===== config.mk =====
export PLATFORM = asap7
export DESIGN_NAME = fir_out_buffer
export DESIGN_NICKNAME = d
export VERILOG_FILES = /design/src/rtl/fir_out_buffer.sv
export SDC_FILE = /design/constraint.sdc
export NUM_CORES = 1
export LEC_CHECK = 0
export ABC_AREA = 1
export BUFFER_PORTS_ARGS = -buffer_cell BUFx2_ASAP7_75t_R
export CORE_MARGIN = 1
export CORE_UTILIZATION = 30
export CORNER = TC
export CTS_BUF_LIST = BUFx4_ASAP7_75t_R
export CTS_CLUSTER_SIZE = 25
export DETAILED_ROUTE_END_ITERATION = 10
export HOLD_SLACK_MARGIN = 6.0
export PLACE_DENSITY = 0.52
export REMOVE_ABC_BUFFERS = 1
export SLEW_MARGIN = 0
export SYNTH_ARGS = -nofsm -noshare
export SYNTH_HDL_FRONTEND = slang
export SYNTH_SLANG_ARGS = --single-unit

===== constraint.sdc =====
# times in ps, capacitances in fF
create_clock -name iClk_12M -period 400 [get_ports iClk_12M]
set_input_delay 20 -clock iClk_12M [delete_from_list [all_inputs] [get_ports iClk_12M]]
set_output_delay 20 -clock iClk_12M [all_outputs]
set_load 2 [all_outputs]

===== src/rtl/fir_out_buffer.sv =====
// Output buffer for the FIR stage: captures the saturated FIR result one cycle
// after each qualified sample strobe into a FWFT FIFO and tracks clip/loss status.
module fir_out_buffer #(
    parameter int DEPTH = 8,
    parameter int CNT_W = 8
) (
    input  logic                      iClk_12M,
    input  logic                      iRsn,
    input  logic                      iEnSample_300k,
    input  logic                      iEnDelay,
    input  logic signed [15:0]        iFirOut,
    input  logic                      iClrStat,
    output logic                      oValid,
    output logic signed [15:0]        oData,
    input  logic                      iReady,
    output logic [$clog2(DEPTH):0]    oLevel,
    output logic                      oOverflow,
    output logic [CNT_W-1:0]          oClipCnt
);

    localparam int AW = $clog2(DEPTH);
    localparam int PW = AW + 1;

    // Stream handshake: oValid/oData present the FIFO head; a transfer happens on
    // every rising edge with oValid & iReady, and oData holds while oValid & !iReady.

    logic                     stb_q;
    logic                     stb_d;
    logic [PW-1:0]            wptr_q;
    logic [PW-1:0]            wptr_d;
    logic [PW-1:0]            rptr_q;
    logic [PW-1:0]            rptr_d;
    logic                     ovf_q;
    logic                     ovf_d;
    logic [CNT_W-1:0]         clip_q;
    logic [CNT_W-1:0]         clip_d;
    logic signed [15:0]       mem_q [DEPTH];

    logic                     empty;
    logic                     full;
    logic                     wr;
    logic                     rd;
    logic                     wr_ok;
    logic                     drop;
    logic                     is_clip;

    assign empty = (wptr_q == rptr_q);
    assign full  = (wptr_q[AW] != rptr_q[AW]) &&
                   (wptr_q[AW-1:0] == rptr_q[AW-1:0]);

    assign wr    = stb_q;
    assign rd    = oValid & iReady;
    // A full FIFO still accepts the write when the head leaves in the same cycle.
    assign wr_ok = wr & (~full | rd);
    assign drop  = wr & full & ~rd;

    assign is_clip = wr & ((iFirOut == 16'sh7FFF) || (iFirOut == -16'sh8000));

    always_comb begin
        stb_d  = iEnSample_300k & iEnDelay;
        wptr_d = wptr_q + PW'(wr_ok);
        rptr_d = rptr_q + PW'(rd);
        ovf_d  = ovf_q;
        clip_d = clip_q;
        if (iClrStat) begin
            ovf_d  = 1'b0;
            clip_d = '0;
        end else begin
            if (drop) begin
                ovf_d = 1'b1;
            end
            if (is_clip && (clip_q != {CNT_W{1'b1}})) begin
                clip_d = clip_q + CNT_W'(1);
            end
        end
    end

    always_ff @(posedge iClk_12M or negedge iRsn) begin
        if (!iRsn) begin
            stb_q  <= 1'b0;
            wptr_q <= '0;
            rptr_q <= '0;
            ovf_q  <= 1'b0;
            clip_q <= '0;
        end else begin
            stb_q  <= stb_d;
            wptr_q <= wptr_d;
            rptr_q <= rptr_d;
            ovf_q  <= ovf_d;
            clip_q <= clip_d;
        end
    end

    // Sample storage carries no reset; only the pointers define what is valid.
    always_ff @(posedge iClk_12M) begin
        if (wr_ok) begin
            mem_q[wptr_q[AW-1:0]] <= iFirOut;
        end
    end

    assign oValid    = ~empty;
    assign oData     = mem_q[rptr_q[AW-1:0]];
    assign oLevel    = wptr_q - rptr_q;
    assign oOverflow = ovf_q;
    assign oClipCnt  = clip_q;

endmodule


**Yosys cells after proc, flatten, opt, wreduce, memory -nomap -nowiden**

Memory sizes are Yosys's and may differ from the RTL's.
Cells that the tools add are included.

- Memories: 1
- Output and inout bits: 30
- Bits in writable memories: 128
- Word-level logic and storage cells: 37
- Input port bits: 22
- Flip-flop bits (word level): 18

Memory list:

| name | depth | width | read ports | clocked after Yosys merged registers in | write ports | RTL line | text |
|---|---|---|---|---|---|---|---|
| mem_q | 8 | 16 | 1 | 0 | 1 | 37 | `logic signed [15:0] mem_q [DEPTH];` |

- $add $sub $neg: 4
- Equal/unequal tests: 6
- Reductions and logical operators: 5
- Bitwise logic cells: 10
- Muxes and demuxes: 6

Operator list:

| cell | count |
|---|---|
| 16-bit == test, second input constant | 2 |
| 8-bit 2-to-1 mux | 2 |
| 4-bit by 1-bit adder with 4-bit output | 2 |
| 8-bit by 1-bit adder with 8-bit output, second input constant | 1 |
| 8-bit != test, second input constant | 1 |
| 1-bit bitwise AND | 6 |
| 4-bit == test | 1 |
| 1-bit 2-to-1 mux | 4 |
| 2-bit nonzero test | 2 |
| 4-bit subtractor | 1 |
| 3-bit == test | 1 |
| 1-bit NOT | 3 |
| 1-bit logical AND | 2 |
| 1-bit logical OR | 1 |
| 1-bit != test | 1 |
| 1-bit OR | 1 |

**Depth between registers and ports, before layout**

Gate-level depths: netlist (run 1).

- Depth after elaboration: 7
- Depth in mapped cells: 11
- Gate-level depth less buffers: 10

**Least setup slack after synthesis (run 1)**

No wires, ideal clock.

- Path type: register to register
- From: register wptr_q[1]
- To: memory mem_q[2][0]
- Path buffers: 2
- Arrival: 300.9 ps
- Stages on the path, launching flop included: 12
- Library setup time: 20.2 ps
- Path slack: 78.9 ps
- Period minus slack after synthesis: 321.1 ps
- Cell sequence: DFFASRHQNx1 -> BUFx2 -> XOR2x2 -> NOR2x2 -> NAND2x2 -> INVx2 -> AOI21x1 -> NAND2x2 -> INVx4 -> NAND2x2 -> BUFx6f -> OAI21x1

- Cells in the longest elaborated chain, start to end: 7

Ends and longest elaborated chain:

| item | RTL line | text |
|---|---|---|
| from (decl) | 29 | `logic [PW-1:0] wptr_q;` |
| from (signal assigned) | 87 | `wptr_q <= wptr_d;` |
| 4-bit == test / 3-bit == test (equally long branches) | 47, 49 |  |
| 1-bit NOT / 1-bit logical AND (equally long branches) | 101, 48 |  |
| 1-bit bitwise AND / 1-bit NOT (equally long branches) | 52, 54 |  |
| 1-bit OR | 54 | `assign wr_ok = wr & (~full \| rd);` |
| 1-bit bitwise AND | 54 |  |
| 1-bit 2-to-1 mux | 96 | `if (wr_ok) begin` |
| 1-bit 2-to-1 mux (not written as such) | 97 | `mem_q[wptr_q[AW-1:0]] <= iFirOut;` |
| to (decl) | 37 |  |

Several ways; a longest one is shown, not always the timed one.

**Final worst setup path (run 1)**

- From: register rptr_q[0]
- To: output oLevel[2]

- Cells in the longest elaborated chain, start to end: 1

Ends and longest elaborated chain:

| item | RTL line | text |
|---|---|---|
| from (decl) | 31 | `logic [PW-1:0] rptr_q;` |
| from (signal assigned) | 88 | `rptr_q <= rptr_d;` |
| 4-bit subtractor | 103 | `assign oLevel = wptr_q - rptr_q;` |
| to (decl) | 16 | `output logic [$clog2(DEPTH):0] oLevel,` |

Every way passes these cells.

==> results of run 1 <==
-- final cells by class --
type / count / share of cell area, %
Inverter: 174 / 6.06
Clock buffer: 20 / 1.60
Tie cell: 18 / 0.615
Multi-Input combinational cell: 564 / 46.8
Tap cell: 146 / 3.33
Sequential cell: 146 / 34.5
Clock inverter: 11 / 0.661
Timing Repair Buffer: 102 / 6.46
-- flip-flops by register name (all words and copies together) (netlist names) --
signal / cells
rptr_q: 4
stb_q: 1
oClipCnt: 8
wptr_q: 4
oOverflow: 1
mem_q: 128
-- worst max path at each step --
stage	cells after the start	slack (ps)	to	from
global placement	9	55	mem_q[4][13]	wptr_q[0]
CTS	6	8	oLevel[3]	rptr_q[0]
detailed placement	9	54	mem_q[6][14]	wptr_q[2]
global route	6	0.3	oLevel[2]	rptr_q[0]
floorplan	7	-292	wptr_q[1]	rptr_q[0]
finish	6	13	oLevel[2]	rptr_q[0]
-- repair_timing --
action | 4_1_cts | 5_1_grt
endpoints found under the setup margin | 2 | 5
hold buffers | 31 | 1
endpoints found under the hold margin | 156 | 1
pin swaps | 0 | 1
setup buffers | 0 | 2
gates resized for setup | 2 | 2
-- power groups by stage --
stage | logic [uW] | registers [uW] | clock network (uW)
floorplan | 1100 | 952 | 0
global placement | 1410 | 917 | 0
detailed placement | 1420 | 918 | 0
CTS | 1430 | 897 | 269
global route | 1500 | 908 | 282
finish | 1420 | 896 | 265
-- routing by layer --
| layer | GRT usage (%) | part of all wire [%] | vias up | routed length (um) |
|---|---|---|---|---|
| M1 | - | - | 3182 | - |
| M2 | 17.8 | 46 | 4679 | 1260 |
| M3 | 13.6 | 47 | 304 | 1290 |
| M4 | 1.72 | 6.0 | 27 | 165 |
| M5 | 1.01 | 0.95 | 0 | 26 |
| M6 | 0 | 0 | 0 | 0 |
| M7 | 0 | 0 | - | 0 |
-- worst max-delay path, delay by kind of cell, from the launching register on --
family,cells,cell delay [ps]
fa+ha+maj,2,96
buf+inv,3,87
flops,1,77
simple gates,1,26
-- logic make-up (layout without fill, tap and decap cells) --
kind of cell               count (synthesis)  in the layout  synth area share, %
other                                      1             18               0.0371
DFF                                      146            146                 37.5
AOI/OAI and AO/OA                        431            431                 38.6
xor gates and xnor gates                  19             19                 2.59
buffers and inverters                    237            307                 11.7
and+or+nand+nor                          112            112                 9.22
adders and majority gates                  2              2                0.347
-- layout by cell type (no fill, tap or decap), types with 11 or more instances in the layout --
master         n
DFFHQNx1     128
AO21x1       161
OAI21x1      260
INVx2         12
INVx1        166
TIEHIx1       18
BUFx2         83
XOR2x2        14
DFFASRHQNx1   18
NAND2x1       56
NOR2x1        33
BUFx3         11
BUFx4         20
-- metrics by stage --
stage          power [uW]  TNS (ps)  hold slack (ps)  std cells
2_1_floorplan        2050    -35029            -1.16        902
3_3_place_gp         2330         0             35.9       1116
3_5_place_dp         2340         0             35.5       1116
4_1_cts              2590         0             6.32       1178
5_1_grt              2690         0             7.26       1181
6_report             2580         0             11.8       1181
==> results_tabular.tex, run 1 <==
\begin{tabular}{lr}
\hline
Metric & Value \\
\hline
\multicolumn{2}{l}{\textbf{Run status}} \\
\quad Run status & complete, no violations \\
\multicolumn{2}{l}{\textbf{Pwr}} \\
\quad Peak supply drop & 6.84 mV \\
\quad Sw Share & 43.4\% \\
\quad Power spent charging and discharging nets & 1120 uW \\
\quad Clk network pwr share & 10.3\% \\
\quad Logic pwr share & 55.0\% \\
\quad Standby leakage power & 0.0942 uW \\
\quad Part of the power in registers & 34.8\% \\
\quad Total internal power & 1460 uW \\
\quad Power Density & 20100 mW/mm2 \\
\multicolumn{2}{l}{\textbf{Detailed routing}} \\
\quad Initial detailed-routing violation count & 109 \\
\quad Detail-routed net length per standard cell & 2.32 um \\
\quad Residual DRC count & 0 \\
\quad Wire length reported by the detailed router & 2740 um \\
\quad Number of vias after detailed routing & 8192 \\
\quad Via-to-Cell Ratio & 6.94 \\
\quad Remaining number of nets flagged by the antenna check after routing & 0 \\
\quad 1st-pass router iterations & 3 \\
\multicolumn{2}{l}{\textbf{Critical path}} \\
\quad Critical path class & register to output port \\
\quad Maximum fanout count along the critical path & 66 \\
\quad Worst Setup Start Kind & register \\
\quad Cell occurring most often along the worst timing path & FAx1 \\
\quad Critical path arrival & 367 ps \\
\quad Register-to-Register Setup Slack & 35 ps \\
\quad Category of the worst setup path capture point & output port \\
\quad Worst r2r src & rptr\_q[0] \\
\quad Depth of the most critical reg-to-reg path & 10 \\
\quad Destination of the worst register-to-register timing path & mem\_q[7][13] \\
\quad Peak per-stage delay on the critical path & 77 ps \\
\quad Crit-path slowest cell & DFFASRHQNx1 \\
\quad Cells along the critical path & BUFx12, NOR2x1, FAx1, FAx1, INVx1, BUFx2 \\
\quad Critical Path RT & 380 ps \\
\multicolumn{2}{l}{\textbf{Global route}} \\
\quad Maximum number of pins on one net before global-route repair & 67 \\
\quad Vias in the first global route & 7288 \\
\quad Overall fraction of global-route tracks in use & 7.02\% \\
\quad Wire length of the first global-routing pass & 4160 um \\
\quad Overflow left after global routing & 0 \\
\multicolumn{2}{l}{\textbf{Hold path}} \\
\quad Hold path endpoint & stb\_q \\
\quad Worst Min Path Start & iEnDelay \\
\quad Worst hold path stage count & 5 \\
\quad Type of the tightest min-delay check & input port to register \\
\multicolumn{2}{l}{\textbf{Clock network}} \\
\quad Clock H-tree levels & 4 \\
\quad Number of sinks handled by clock tree synthesis & 146 \\
\quad Clock tree from TritonCTS & built \\
\quad Number of buffers between clock root and the deepest sink & 2 \\
\quad Insertion delay to the later sink of the worst-skew pair & 75 ps \\
\quad Root buffer cell & BUFx4 \\
\quad Clock Pin Slew Worst Setup and Hold Paths & 24 ps \\
\quad Clock buffer count from CTS & 17 \\
\multicolumn{2}{l}{\textbf{Timing}} \\
\quad Final-report max-slew violation count & 0 \\
\quad Minimum clock period & 387 ps \\
\quad Slew margin rel. & 50.4\% \\
\quad FMAX & 2590 MHz \\
\quad Final cycle utilization of the critical path & 96.7\% \\
\quad Final Worst Setup Slack & 13.3 ps \\
\quad Unrepaired setup endpoints after global routing & no \\
\quad Final-report hold violation count & 0 \\
\quad Skew final & 4.60 ps \\
\quad Number of setup violations in the final report & 0 \\
\quad Actual transition at the worst max-transition pin & 159 ps \\
\multicolumn{2}{l}{\textbf{Logic synthesis}} \\
\quad Most numerous cell in the Yosys netlist & OAI21x1 \\
\quad Cells after synthesis & 948 \\
\quad Async set-reset flop share out of synthesis & 12.3\% \\
\quad Cell type contributing the most total cell area after synthesis & DFFHQNx1 \\
\quad Distinct cell type count after synthesis & 25 \\
\quad Mean post-synth cell area & 0.124 um2 \\
\quad Flip-flop and latch count after synthesis & 146 \\
\quad Area share of the largest cell type after synthesis & 31.7\% \\
\quad Ys Warns & 1 \\
\quad Register area share after synthesis & 37.5\% \\
\quad Cell types with the highest counts after synthesis & OAI21x1 (260), INVx1 (172), AO21x1 (161) \\
\quad Top post-synthesis cells by area & DFFHQNx1 (32\%), OAI21x1 (26\%), AO21x1 (12\%) \\
\quad Cell area after synthesis & 118 um2 \\
\quad Flip-flop cell with the highest count after synthesis & DFFHQNx1 \\
\multicolumn{2}{l}{\textbf{Placement}} \\
\quad Pre-CTS setup slack & 53.7 ps \\
\quad Estimated wirelength of the detail-placed design & 1630 um \\
\quad Total placed instance area & 122 um2 \\
\quad Number of input and output port buffers inserted & 51 \\
\quad Final estimated routing congestion in global placement & 0.544 \\
\multicolumn{2}{l}{\textbf{Die}} \\
\quad Starting utilization of the core area & 30.2\% \\
\quad Die Y-Extent & 21.8 um \\
\quad Die W & 21.8 um \\
\quad \# IOs & 52 \\
\quad Die area & 476 um2 \\
\quad Core Region & 390 um2 \\
\quad Standard-cell row count & 73 \\
\multicolumn{2}{l}{\textbf{Cells and area}} \\
\quad Share of layout cells above drive strength 1 & 17.5\% \\
\quad Post-route core utilization & 32.8\% \\
\quad Number of antenna repair diodes & 0 \\
\quad Total area of sequential cells & 44.1 um2 \\
\quad Post-route cell area & 128 um2 \\
\quad Total Nets Final & 1047 \\
\quad Count of filler cells inserted in the layout & 1855 \\
\quad Syn-to-layout area delta & 8.60\% \\
\quad Combined area of the multi-input logic cells & 59.8 um2 \\
\multicolumn{2}{l}{\textbf{Flow run}} \\
\quad Max-capacitance violation count & 0 \\
\hline
\end{tabular}
Power figures use the tool's default switching activity.
==> run 2: changes to the inputs <==
--- a/constraint.sdc
+++ b/constraint.sdc
@@ -4,2 +4,2 @@
 set_output_delay 20 -clock iClk_12M [all_outputs]
-set_load 2 [all_outputs]
+set_load 0.5 [all_outputs]
==> run 2 against run 1 <==
  * Sequential share of layout area down 0.18 points
  * Global-route usage about the same
  * Count of clock-buffer cells in the layout shrank 1
==> results_tabular.tex, run 2 (same netlist as run 1, synthesis figures left out) <==
\begin{tabular}{lr}
\hline
Metric & Value \\
\hline
\multicolumn{2}{l}{\textbf{Critical path}} \\
\quad Register-to-Register Setup Slack & 48 ps (was 35 ps) \\
\quad Critical path class & register to output port (unchanged) \\
\quad Critical path arrival & 359 ps (was 367 ps) \\
\quad Category of the worst setup path capture point & output port (unchanged) \\
\quad Worst Setup Start Kind & register (unchanged) \\
\quad Critical Path RT & 380 ps (about the same) \\
\quad Maximum fanout count along the critical path & 16 (was 66) \\
\quad Destination of the worst register-to-register timing path & mem\_q[0][8] (was mem\_q[7][13]) \\
\quad Depth of the most critical reg-to-reg path & 9 (was 10) \\
\quad Worst r2r src & rptr\_q[2] (was rptr\_q[0]) \\
\multicolumn{2}{l}{\textbf{Die}} \\
\quad \# IOs & 52 (unchanged) \\
\quad Core Region & 390 um2 (unchanged) \\
\quad Die area & 476 um2 (unchanged) \\
\quad Die W & 21.8 um (unchanged) \\
\quad Starting utilization of the core area & 30.2\% (unchanged) \\
\quad Standard-cell row count & 73 (unchanged) \\
\quad Die Y-Extent & 21.8 um (unchanged) \\
\multicolumn{2}{l}{\textbf{Cells and area}} \\
\quad Flip-flop count of the largest register, all copies and words added & 128 (unchanged) \\
\quad Count of filler cells inserted in the layout & 1884 (was 1855) \\
\quad Post-route insts no fill & 1184 (was 1181) \\
\quad Syn-to-layout area delta & 9.17\% (was 8.60\%) \\
\quad Highest-count cells in the layout ignoring fill and taps & OAI21x1 (260), INVx1 (167), AO21x1 (161) (was OAI21x1 (260), INVx1 (166), AO21x1 (161)) \\
\quad Share of layout cells above drive strength 1 & 17.6\% (was 17.5\%) \\
\quad Number of antenna repair diodes & 0 (unchanged) \\
\quad Total Nets Final & 1050 (was 1047) \\
\quad Post-route core utilization & 33.0\% (was 32.8\%) \\
\quad Most frequent standard cell in the layout excluding fill and tap cells & OAI21x1 (unchanged) \\
\multicolumn{2}{l}{\textbf{Pwr}} \\
\quad Clk network pwr share & 10.7\% (was 10.3\%) \\
\quad Logic pwr share & 54.2\% (was 55.0\%) \\
\quad Peak supply drop & 5.45 mV (was 6.84 mV) \\
\quad Power Density & 19800 mW/mm2 (was 20100 mW/mm2) \\
\quad Sum of internal, switching and leakage power & 2540 uW (was 2580 uW) \\
\quad Standby leakage power & 0.0951 uW (was 0.0942 uW) \\
\quad Power spent charging and discharging nets & 1080 uW (was 1120 uW) \\
\quad Sw Share & 42.6\% (was 43.4\%) \\
\quad Total internal power & 1460 uW (about the same) \\
\quad Part of the power in registers & 35.1\% (was 34.8\%) \\
\multicolumn{2}{l}{\textbf{Detailed routing}} \\
\quad Remaining number of nets flagged by the antenna check after routing & 0 (unchanged) \\
\quad Residual DRC count & 0 (unchanged) \\
\quad Initial detailed-routing violation count & 108 (was 109) \\
\quad 1st-pass router iterations & 3 (unchanged) \\
\quad Detail-routed net length per standard cell & 2.30 um (was 2.32 um) \\
\quad Via-to-Cell Ratio & 6.93 (was 6.94) \\
\quad Wire length reported by the detailed router & 2730 um (was 2740 um) \\
\quad Number of vias after detailed routing & 8200 (was 8192) \\
\multicolumn{2}{l}{\textbf{Clock network}} \\
\quad Number of buffers between clock root and the deepest sink & 2 (unchanged) \\
\quad Clock H-tree levels & 4 (unchanged) \\
\quad Clock buffer count from CTS & 17 (unchanged) \\
\quad Insertion delay to the later sink of the worst-skew pair & 76 ps (was 75 ps) \\
\quad Number of sinks handled by clock tree synthesis & 146 (unchanged) \\
\quad Clock tree from TritonCTS & built (unchanged) \\
\quad Root buffer cell & BUFx4 (unchanged) \\
\quad Clock Pin Slew Worst Setup and Hold Paths & 25 ps (was 24 ps) \\
\multicolumn{2}{l}{\textbf{Hold path}} \\
\quad Worst Min Path Start & iReady (was iEnDelay) \\
\quad Worst hold path stage count & 5 (unchanged) \\
\quad Type of the tightest min-delay check & input port to register (unchanged) \\
\quad Hold path endpoint & oOverflow (was stb\_q) \\
\multicolumn{2}{l}{\textbf{Timing}} \\
\quad Final-report hold violation count & 0 (unchanged) \\
\quad Total Negative Setup Slacks & 0 ps (unchanged) \\
\quad Final cycle utilization of the critical path & 94.7\% (was 96.7\%) \\
\quad Skew final & 5.30 ps (was 4.60 ps) \\
\quad Final-report max-slew violation count & 0 (unchanged) \\
\quad FMAX & 2640 MHz (was 2590 MHz) \\
\quad Number of setup violations in the final report & 0 (unchanged) \\
\quad Unrepaired setup endpoints after global routing & no (unchanged) \\
\quad Minimum clock period & 379 ps (was 387 ps) \\
\quad Actual transition at the worst max-transition pin & 164 ps (was 159 ps) \\
\quad Slew margin rel. & 48.8\% (was 50.4\%) \\
\multicolumn{2}{l}{\textbf{Global route}} \\
\quad M4 track demand over resource & 1.80\% (was 1.72\%) \\
\quad Layer with the highest usage after global routing & M2 (unchanged) \\
\quad Wire length of the first global-routing pass & 4170 um (was 4160 um) \\
\quad M3 usage in global routing & 13.1\% (was 13.6\%) \\
\quad Maximum number of pins on one net before global-route repair & 66 (was 67) \\
\quad Overall fraction of global-route tracks in use & 7.02\% (about the same) \\
\quad Overflow left after global routing & 0 (unchanged) \\
\quad Vias in the first global route & 7301 (was 7288) \\
\quad Global-route M2 utilization & 18.3\% (was 17.8\%) \\
\multicolumn{2}{l}{\textbf{Flow run}} \\
\quad Max-capacitance violation count & 0 (unchanged) \\
\multicolumn{2}{l}{\textbf{Placement}} \\
\quad Number of cells in the design after placement & 1121 (was 1116) \\
\quad Number of input and output port buffers inserted & 51 (unchanged) \\
\quad Estimated wirelength of the detail-placed design & 1700 um (was 1630 um) \\
\quad Final estimated routing congestion in global placement & 0.549 (was 0.544) \\
\multicolumn{2}{l}{\textbf{Run status}} \\
\quad Run status & complete, no violations (unchanged) \\
\hline
\end{tabular}
==> run 2: changes by cell type in the layout (fill, tap and decap cells not counted), moves of 2 or more <==
cell    delta
BUFx3      +6
BUFx4f     +2
BUFx6f     -5
INVx2      -4
INVx4      +2
INVx5      -2
INVx6      +2
==> run 2: layout make-up <==
cell class | count | area (um2) | area share [%]
clock buffer | 19 | 1.94 | 1.51
clock inverter | 12 | 1.27 | 0.986
inverter | 174 | 7.74 | 6.02
multi-input combinational | 564 | 59.8 | 46.5
sequential | 146 | 44.1 | 34.3
tap | 146 | 4.26 | 3.31
tie | 18 | 0.787 | 0.612
timing repair buffer | 105 | 8.63 | 6.71
==> run 2: worst max path at each step <==
stage               startpoint  depth (start not counted)  slack, ps           end
floorplan            rptr_q[0]                          7       -288     wptr_q[1]
CTS                  rptr_q[0]                          6         12     oLevel[3]
global route         rptr_q[1]                          7          6     oLevel[2]
global placement     rptr_q[2]                          9         56   mem_q[2][4]
detailed placement   rptr_q[2]                          9         57  mem_q[2][12]
finish               rptr_q[1]                          7         21     oLevel[2]
==> run 2: critical path, stage by stage, from the launching register on <==
cell and delay, ps:
DFFASRHQNx1 65, BUFx3 36, INVx1 19, BUFx4f 33
FAx1 38, FAx1 54, INVx1 14, BUFx2 19
==> run 2: metal layers <==
metal | part of all wire, % | wire, um
M6 | 0 | 0
M2 | 46 | 1260
M7 | 0 | 0
M5 | 0.81 | 22
M4 | 6.7 | 184
M3 | 46 | 1260
==> run 2: stage by stage <==
step	hold slack [ps]	setup WS (ps)	instance area (um2)
global placement	35.5	55.6	123
finish	9.46	21.2	129
global route	6.59	5.50	129
floorplan	-1.16	-288	112
CTS	7.76	11.6	129
detailed placement	35.7	56.6	123
==> run 2: power by group through the flow <==
| stage | Combinational [uW] | Sequential [uW] | Clock (uW) |
|---|---|---|---|
| CTS | 1390 | 894 | 278 |
| detailed placement | 1380 | 917 | 0 |
| global route | 1470 | 907 | 290 |
| finish | 1380 | 893 | 273 |
| global placement | 1370 | 916 | 0 |
| floorplan | 1050 | 952 | 0 |
==> run 2: timing repair <==
item / 4_1_cts / 5_1_grt
gates cloned: 0 / 0
resized for setup: 0 / 3
endpoints found under the hold margin: 159 / 0
hold buffers: 31 / 0
endpoints found under the setup margin: 2 / 2
setup buffers: 1 / 0
==> run 3: changes to the inputs <==
ABC_AREA = not set   (was 1)
==> run 3 against run 2 <==
  * Routed wire length shrank 15%
  * Worst hold slack gained 0.99 ps
  * Register-to-register slack gained 11 ps
  * Sequential share of layout area grew 3.5 points
  * Global-route usage shrank 0.38 points
  * Via count shrank 10%
  * Synthesized cell count shrank 14%
  * Fmax grew 1.1%
  * Flip-flop and latch count is the same
  * Total power shrank 6.8%
  * Clock skew grew 0.83 ps
  * Synthesized area shrank 11%
  * Critical path type unchanged
==> results_tabular.tex, run 3 <==
\begin{tabular}{lr}
\hline
Metric & Value \\
\hline
\multicolumn{2}{l}{\textbf{Critical path}} \\
\quad Critical path arrival & 355 ps (was 359 ps) \\
\quad Critical Path RT & 380 ps (about the same) \\
\quad Critical path class & register to output port (unchanged) \\
\quad Maximum fanout count along the critical path & 34 (was 16) \\
\quad Category of the worst setup path capture point & output port (unchanged) \\
\quad Worst Setup Start Kind & register (unchanged) \\
\multicolumn{2}{l}{\textbf{Die}} \\
\quad Starting utilization of the core area & 30.7\% (was 30.2\%) \\
\quad Core Region & 342 um2 (was 390 um2) \\
\quad Standard-cell row count & 68 (was 73) \\
\quad Die Y-Extent & 20.7 um (was 21.8 um) \\
\quad Die area & 429 um2 (was 476 um2) \\
\quad Die W & 20.7 um (was 21.8 um) \\
\quad \# IOs & 52 (unchanged) \\
\multicolumn{2}{l}{\textbf{Timing}} \\
\quad Hold WS & 10.4 ps (was 9.46 ps) \\
\quad Number of setup violations in the final report & 0 (unchanged) \\
\quad Skew final & 6.12 ps (was 5.30 ps) \\
\quad Minimum clock period & 375 ps (was 379 ps) \\
\quad Actual transition at the worst max-transition pin & 134 ps (was 164 ps) \\
\quad Slew margin rel. & 58.2\% (was 48.8\%) \\
\quad FMAX & 2670 MHz (was 2640 MHz) \\
\quad Final cycle utilization of the critical path & 93.6\% (was 94.7\%) \\
\quad Final-report max-slew violation count & 0 (unchanged) \\
\quad Final-report hold violation count & 0 (unchanged) \\
\quad Unrepaired setup endpoints after global routing & no (unchanged) \\
\multicolumn{2}{l}{\textbf{Cells and area}} \\
\quad Total Nets Final & 936 (was 1050) \\
\quad Syn-to-layout area delta & 11.3\% (was 9.17\%) \\
\quad Post-route cell area & 117 um2 (was 129 um2) \\
\quad Number of antenna repair diodes & 0 (unchanged) \\
\quad Flip-flop count of the largest register, all copies and words added & 128 (unchanged) \\
\quad Highest-count cells in the layout ignoring fill and taps & NAND2x1 (129), DFFHQNx1 (128), BUFx2 (109) (was OAI21x1 (260), INVx1 (167), AO21x1 (161)) \\
\quad Post-route insts no fill & 1060 (was 1184) \\
\quad Share of layout cells above drive strength 1 & 37.6\% (was 17.6\%) \\
\quad Most frequent standard cell in the layout excluding fill and tap cells & NAND2x1 (was OAI21x1) \\
\multicolumn{2}{l}{\textbf{Detailed routing}} \\
\quad Amount of wire on M3 after detailed routing & 1040 um (was 1260 um) \\
\quad Number of vias after detailed routing & 7350 (was 8200) \\
\quad Via-to-Cell Ratio & 6.93 (about the same) \\
\quad Residual DRC count & 0 (unchanged) \\
\quad Detail-routed net length per standard cell & 2.19 um (was 2.30 um) \\
\quad Wire length reported by the detailed router & 2320 um (was 2730 um) \\
\quad Initial detailed-routing violation count & 135 (was 108) \\
\quad Remaining number of nets flagged by the antenna check after routing & 0 (unchanged) \\
\quad 1st-pass router iterations & 4 (was 3) \\
\quad M4 WL post-DR & 128 um (was 184 um) \\
\quad M2 routed wirelength after detailed routing & 1100 um (was 1260 um) \\
\multicolumn{2}{l}{\textbf{Clock network}} \\
\quad Number of buffers between clock root and the deepest sink & 2 (unchanged) \\
\quad Number of sinks handled by clock tree synthesis & 146 (unchanged) \\
\quad Clock tree from TritonCTS & built (unchanged) \\
\quad Root buffer cell & BUFx4 (unchanged) \\
\quad Clock H-tree levels & 4 (unchanged) \\
\quad Clock Pin Slew Worst Setup and Hold Paths & 25 ps (about the same) \\
\quad Clock buffer count from CTS & 17 (unchanged) \\
\quad Insertion delay to the later sink of the worst-skew pair & 77 ps (was 76 ps) \\
\multicolumn{2}{l}{\textbf{Logic synthesis}} \\
\quad Top post-synthesis cells by area & DFFHQNx1 (36\%), NAND2x1 (11\%), OA21x2 (9.1\%) (was DFFHQNx1 (32\%), OAI21x1 (26\%), AO21x1 (12\%)) \\
\quad Distinct cell type count after synthesis & 31 (was 25) \\
\quad Ys Warns & 1 (unchanged) \\
\quad Most numerous cell in the Yosys netlist & NAND2x1 (was OAI21x1) \\
\quad Cell type contributing the most total cell area after synthesis & DFFHQNx1 (unchanged) \\
\quad Register area share after synthesis & 42.1\% (was 37.5\%) \\
\quad Async set-reset flop share out of synthesis & 12.3\% (unchanged) \\
\quad Area share of the largest cell type after synthesis & 35.6\% (was 31.7\%) \\
\quad Flip-flop cell with the highest count after synthesis & DFFHQNx1 (unchanged) \\
\quad Flip-flop and latch count after synthesis & 146 (unchanged) \\
\quad Mean post-synth cell area & 0.128 um2 (was 0.124 um2) \\
\quad Cell types with the highest counts after synthesis & NAND2x1 (129), DFFHQNx1 (128), OA21x2 (94) (was OAI21x1 (260), INVx1 (172), AO21x1 (161)) \\
\quad Cell area after synthesis & 105 um2 (was 118 um2) \\
\quad Cells after synthesis & 818 (was 948) \\
\multicolumn{2}{l}{\textbf{Pwr}} \\
\quad Sum of internal, switching and leakage power & 2370 uW (was 2540 uW) \\
\quad Power Density & 20300 mW/mm2 (was 19800 mW/mm2) \\
\quad Peak supply drop & 3.71 mV (was 5.45 mV) \\
\quad Standby leakage power & 0.0899 uW (was 0.0951 uW) \\
\multicolumn{2}{l}{\textbf{Global route}} \\
\quad Wire length of the first global-routing pass & 3550 um (was 4170 um) \\
\quad Vias in the first global route & 6463 (was 7301) \\
\quad Overall fraction of global-route tracks in use & 6.64\% (was 7.02\%) \\
\quad Overflow left after global routing & 0 (unchanged) \\
\quad Maximum number of pins on one net before global-route repair & 67 (was 66) \\
\multicolumn{2}{l}{\textbf{Flow run}} \\
\quad Max-capacitance violation count & 0 (unchanged) \\
\multicolumn{2}{l}{\textbf{Placement}} \\
\quad Estimated wirelength of the detail-placed design & 1400 um (was 1700 um) \\
\quad Final estimated routing congestion in global placement & 0.526 (was 0.549) \\
\quad Total placed instance area & 110 um2 (was 123 um2) \\
\quad Number of input and output port buffers inserted & 51 (unchanged) \\
\quad Number of cells in the design after placement & 971 (was 1121) \\
\multicolumn{2}{l}{\textbf{Hold path}} \\
\quad Type of the tightest min-delay check & input port to asynchronous set/reset pin (was input port to register) \\
\multicolumn{2}{l}{\textbf{Run status}} \\
\quad Run status & complete, no violations (unchanged) \\
\hline
\end{tabular}
## run 3: per-layer routing
layer	track usage, %	vias up	share of wire, %
M7	0	-	0
M5	1.52	0	2.0
M3	12.1	266	45
M6	0	0	0
M1	-	2895	-
M4	1.86	39	5.5
M2	17.0	4150	48
## run 3: path summary, 6_finish.rpt
check	startpoint	end	slack (ps)	depth (start not counted)
max	rptr_q[0]	oData[6]	25	6
min	iRsn	oClipCnt[4]	10	5
max reg2reg	wptr_q[2]	mem_q[1][12]	59	6
min reg2reg	mem_q[0][8]	mem_q[0][8]	65	2
max in group asynchronous	iRsn	rptr_q[0]	358	5
min in group iClk_12M	iFirOut[15]	mem_q[7][15]	12	5
## run 3: cell families (layout without fill, tap and decap cells)
family | count (synthesis) | after routing | synth area share, %
adders and majority gates | 2 | 2 | 0.389
other | 1 | 18 | 0.0417
xor gates and xnor gates | 12 | 12 | 1.86
and+or+nand+nor | 265 | 265 | 23.1
AOI/OAI and AO/OA | 243 | 243 | 23.8
buffers and inverters | 149 | 238 | 8.78
DFF | 146 | 146 | 42.1
## run 3: critical path, cell delays in order (launching register included)
cell         delay [ps]
DFFASRHQNx1          78
BUFx3                56
NAND2x1              16
OA211x2              41
OR3x1                30
OA21x2               18
BUFx2                19
## run 3: metrics by stage
step,util (%),setup TNS (ps),worst slack (ps)
2_1_floorplan,-,-21804,-200
3_5_place_dp,32.1,0,66.2
3_3_place_gp,32.1,0,71.7
5_1_grt,34.1,0,9.41
6_report,34.1,0,25.4
4_1_cts,34.1,0,8.92
## run 3: power breakdown
group          internal (uW)  switching (uW)
clock network           91.6             161
logic                    662             504
registers                798             154
## run 3: cell type report
cell class	count	area (um2)
clock buffer	18	1.84
clock inverter	13	0.904
fill	1687	225
inverter	74	3.28
multi-input combinational	522	51.5
sequential	146	44.1
tap	136	3.97
tie	18	0.787
timing repair buffer	133	10.3
## run 3: what timing repair did
item,in CTS,in global routing
gates resized for setup,0,1
hold endpoints to repair,158,0
setup buffers,0,0
setup endpoints to repair,0,16
hold buffers,58,0
